<file path="src/rtl/hazard_forward_unit.sv">
// Hazard and forwarding control beside the ID stage: operand forward selects, PC source,
// load-use stall and IF flush. Optional stall counter enabled by HAZ_STALL_CNT_EN.
module hazard_forward_unit #(
   parameter int REG_AW = 5,
   parameter int JSEL_W = 3
) (
   input  logic              clk,
   input  logic              rst_n,
   input  logic [REG_AW-1:0] id_rs,
   input  logic [REG_AW-1:0] id_rt,
   input  logic              id_rs_used,
   input  logic              id_rt_used,
   input  logic [REG_AW-1:0] id_rd,
   input  logic              id_wreg,
   input  logic              id_m2r,
   input  logic [2:0]        id_jtype,
   input  logic              id_taken,
   output logic [1:0]        fwd_a,
   output logic [1:0]        fwd_b,
   output logic [JSEL_W-1:0] pc_sel,
   output logic              stall,
   output logic              flush
`ifdef HAZ_STALL_CNT_EN
   ,
   output logic [31:0]       stall_cnt
`endif
);

   logic [REG_AW-1:0] ex_rd, mem_rd;
   logic              ex_wreg, ex_m2r, mem_wreg, mem_m2r;
   logic [JSEL_W-1:0] pc_raw;
   logic              use_a, use_b;

   // A load in EX has no data yet, so an EX match on a load falls through to MEM.
   function automatic logic [1:0] fwd_sel(
      input logic [REG_AW-1:0] src,
      input logic              used,
      input logic [REG_AW-1:0] e_rd,
      input logic              e_wreg,
      input logic              e_m2r,
      input logic [REG_AW-1:0] m_rd,
      input logic              m_wreg
   );
      if (!used || src == '0)                       return 2'b00;
      else if (e_wreg && e_rd == src && !e_m2r)     return 2'b01;
      else if (m_wreg && m_rd == src)               return 2'b10;
      else                                          return 2'b00;
   endfunction

   always_ff @(posedge clk or negedge rst_n) begin
      if (!rst_n) begin
         ex_rd    <= '0;
         ex_wreg  <= 1'b0;
         ex_m2r   <= 1'b0;
         mem_rd   <= '0;
         mem_wreg <= 1'b0;
         mem_m2r  <= 1'b0;
      end else begin
         mem_rd   <= ex_rd;
         mem_wreg <= ex_wreg;
         mem_m2r  <= ex_m2r;
         if (stall) begin
            ex_rd   <= '0;
            ex_wreg <= 1'b0;
            ex_m2r  <= 1'b0;
         end else begin
            ex_rd   <= id_rd;
            ex_wreg <= id_wreg;
            ex_m2r  <= id_m2r;
         end
      end
   end

   always_comb begin
      fwd_a = fwd_sel(id_rs, id_rs_used, ex_rd, ex_wreg, ex_m2r, mem_rd, mem_wreg);
      fwd_b = fwd_sel(id_rt, id_rt_used, ex_rd, ex_wreg, ex_m2r, mem_rd, mem_wreg);
   end

   always_comb begin
      use_a = id_rs_used && (id_rs == ex_rd);
      use_b = id_rt_used && (id_rt == ex_rd);
      stall = ex_wreg && ex_m2r && (ex_rd != '0) && (use_a || use_b);
   end

   always_comb begin
      pc_raw = '0;
      case (id_jtype)
         3'b001:         pc_raw = id_taken ? JSEL_W'(3'b001) : '0;
         3'b010, 3'b011: pc_raw = JSEL_W'(3'b010);
         3'b100, 3'b101: pc_raw = JSEL_W'(3'b100);
         default:        pc_raw = '0;
      endcase
      // A stalled ID instruction is replayed next cycle, so its transfer is deferred.
      pc_sel = stall ? '0 : pc_raw;
      flush  = (pc_sel != '0);
   end

`ifdef HAZ_STALL_CNT_EN
   always_ff @(posedge clk or negedge rst_n) begin
      if (!rst_n)     stall_cnt <= '0;
      else if (stall) stall_cnt <= stall_cnt + 32'd1;
   end
`endif

endmodule

</file>
<file path="config.mk">
export PLATFORM = ihp-sg13g2
export DESIGN_NAME = hazard_forward_unit
export DESIGN_NICKNAME = d
export VERILOG_FILES = /design/src/rtl/hazard_forward_unit.sv
export SDC_FILE = /design/constraint.sdc
export NUM_CORES = 1
export LEC_CHECK = 0
export BUFFER_PORTS_ARGS = -buffer_cell sg13g2_buf_2
export CELL_PAD_IN_SITES_DETAIL_PLACEMENT = 0
export CELL_PAD_IN_SITES_GLOBAL_PLACEMENT = 1
export CORE_AREA = 20 20 83 86
export CTS_BUF_LIST = sg13g2_buf_8
export DETAILED_ROUTE_END_ITERATION = 6
export DIE_AREA = 0 0 103 106
export GPL_ROUTABILITY_DRIVEN = 1
export MAX_ROUTING_LAYER = Metal4
export PLACE_DENSITY = 0.84
export SETUP_SLACK_MARGIN = 0.05
export SYNTH_ARGS = -nofsm -noshare
export SYNTH_HDL_FRONTEND = slang
export SYNTH_SLANG_ARGS = --single-unit
</file>
<file path="constraint.sdc">
create_clock -name clk -period 2.05 [get_ports clk]
set_input_delay 0 -clock clk [delete_from_list [all_inputs] [get_ports clk]]
set_output_delay 0 -clock clk [all_outputs]
set_load 0.1 [all_outputs]
</file>
==> reports/metrics.csv <==
metric;value;unit
Critical Path Fanout Max;8;
gpl congestion;0.677;
post-synthesis mux area share;0;%
Compound-Gate Fraction of Synth Area;1.23;%
Main synth FF type;dfrbpq_1;
Pint;0.000495;W
CTS buffer count;3;
mapped cell area;1480;um2
core area;3770;um2
XOR/XNOR Fraction of Synth Area;19.6;%
Tot Pwr;0.000610;W
cts-stage hold buffer count;0;
Crit path max-delay family;simple AND/OR/NAND/NOR gates;
crit start category;flip-flop;
Critical Path AT;1.35;ns
peak per-stage delay on the critical path;0.22;ns
cts repair resizes;0;
Final period util;66.1;%
sw power;0.000115;W
num rows;16;
switch share;18.8;%
Syn Area/Cell;16.8;um2
f_max;738;MHz
Metal2 WL;1450;um
I/O Pins;34;
number of remaining DRC errors;0;
drt total wl;3130;um
RSZ-0062 raised after global routing;false;
status;finished, final reports clean;
yosys warns;1;
Slew Viols, Final;0;
Vias/cell;5.60;
fin nets;152;
final setup violation count;0;
Power Density;333;nW/um2
max-cap violations;0;
max-fanout violation count;0;
worst hold slack;0.0225;ns
worst ir drop on vdd;0.00448;V
setup TNS;0;ns
clock buffer depth;2;
Critical path buffers and inverters;2;
CP Cell Sequence;xor2_1 -> nor4_2 -> and3_1 -> buf_1 -> or2_2 -> buf_2;
Seq pwr share;58.7;%
worst-path cell with the longest stage delay;dfrbpq_1;
largest family of logic cells by synthesized area;simple AND/OR/NAND/NOR gates;
Initial Utilization;39.2;%
total vias in the final route;705;
IO buf count;33;
clock sink total;13;
Worst Tran Pin Value;0.250;ns
vias in the first global route;711;
Layout area overhead;23.7;%
Syn Inst Count;88;
simple-gate portion of the synthesized area;29.6;%
Leak;129;nW
# H-tree levels;1;
Tmin final;1.35;ns
commonest cells after routing, fill and taps aside;buf_2, dfrbpq_1, xnor2_1;
Metal4 wire len;39;um
Setup Fix Bufs, Post-CTS;0;
Clock Skews;0.000935;ns
CTS tree;built;
Slew headroom;90.0;%
critical path endpoint category;output pin;
R2R cell count;5;
Critical Path RT;2.05;ns
#FFs+latches synth;13;
total die area;10900;um2
share of layout cells above drive strength 1;31.7;%
first-pass GRT wire length;4640;um
hold depth;3;
Die W;103;um
endpoints failing hold;0;
sequential area share after synthesis;43.1;%
Clock Power Share;27.4;%
WL/cell;24.8;um
n_taps;0;
# diodes;0;
Logic pwr share;13.9;%
GRT Total Usage;5.64;%
Crit Path Category;flip-flop to output pin;
CTS root buf;buf_8;
top routing layer in use;Metal4;
leading cell type in the layout, fill and taps excluded;buf_2;
Clk Latency, worst-skew pair;0.13;ns
Syn Nets;113;
DRT Pass-1 Iters;4;
GRT Residual Overflow;0;
1st-iter DRT viols;28;
Cell variety after synth;20;
largest net degree at the start of global routing;9;
initial antenna violation count;0;
wire length on Metal3;1640;um
Hold Crit Class;input pin to flip-flop;
antenna-violating nets left;0;
Die Span Y;106;um
critical path depth;6;
clk slew on worst S/H paths;0.03;ns
[cell type report]
| type | instances | area, um2 |
|---|---|---|
| flip-flops and latches | 13 | 637 |
| inverters | 9 | 49.0 |
| repair buffers | 36 | 321 |
| multi-input cells | 64 | 746 |
| clock buffers | 3 | 70.8 |
| clock inverters | 1 | 5.44 |
| fillers | 237 | 1950 |
[final timing paths]
path | slack, ns | endpoint | startpoint
setup / recovery | 0.70 | stall | ex_rd[0]
hold / removal | 0.02 | ex_rd[4] | id_rd[4]
setup reg to reg | 0.93 | ex_rd[1] | ex_rd[3]
hold reg to reg | 0.23 | mem_wreg | ex_wreg
max in group asynchronous | 1.69 | ex_rd[2] | rst_n
min in group asynchronous | 0.12 | mem_rd[2] | rst_n
[layer usage]
layer   GRT usage, %  vias to the layer above
Metal1             -                      386
Metal2          9.20                      309
Metal3          7.14                       10
Metal4             0                        0
Metal5             -                        -
[power by group through the flow]
| stage | clock (W) | combinational [W] | sequential, W |
|---|---|---|---|
| 6_report | 0.000167 | 0.0000845 | 0.000358 |
| 5_1_grt | 0.000182 | 0.0000908 | 0.000359 |
| 4_1_cts | 0.000171 | 0.0000848 | 0.000358 |
| 3_5_place_dp | 0 | 0.0000846 | 0.000360 |
| 3_3_place_gp | 0 | 0.0000834 | 0.000360 |
| 2_1_floorplan | 0 | 0.0000519 | 0.000358 |
[flip-flops by register name, indices dropped and copies added, names as in the netlist]
| signal | count |
|---|---|
| ex_m2r | 1 |
| ex_rd | 5 |
| ex_wreg | 1 |
| mem_rd | 5 |
| mem_wreg | 1 |
[worst reg2reg max path, delay by kind of cell, from the launching register on]
kind / cells / stage delay (ns)
buf+inv: 1 / 0.19
xor+xnor: 1 / 0.13
flops: 1 / 0.23
simple gates: 3 / 0.45
[Yosys cell counts (2+ instances only)]
cell type | count | area [um2]
xnor2_1 | 12 | 174
xor2_1 | 8 | 116
nand3_1 | 3 | 27.2
buf_8 | 2 | 47.2
nor4_2 | 3 | 65.3
o21ai_1 | 2 | 18.1
nor2_1 | 3 | 21.8
nand4_1 | 2 | 21.8
and2_1 | 2 | 18.1
nor3_1 | 11 | 99.8
nor4_1 | 4 | 43.5
or4_1 | 2 | 29.0
nand2_1 | 5 | 36.3
nor2b_1 | 3 | 27.2
dfrbpq_1 | 13 | 637
inv_1 | 9 | 49.0
[metrics by stage]
stage	cell area [um2]	cells	util, %	setup WS [ns]
after global placement	1750	122	46.4	0.875
after detailed placement	1750	122	46.4	0.833
after CTS	1830	126	48.5	0.685
final	1830	126	48.5	0.695
after global routing	1830	126	48.5	0.608
after floorplan	1480	88	-	0.171
[cells by family (layout without fill, tap and decap cells)]
logic type,count (synthesis),in the layout
simple gates,42,42
xor+xnor,20,20
flops,13,13
buf+inv,11,49
compound gates,2,2
No activity file was read; power rests on OpenSTA's default activity.
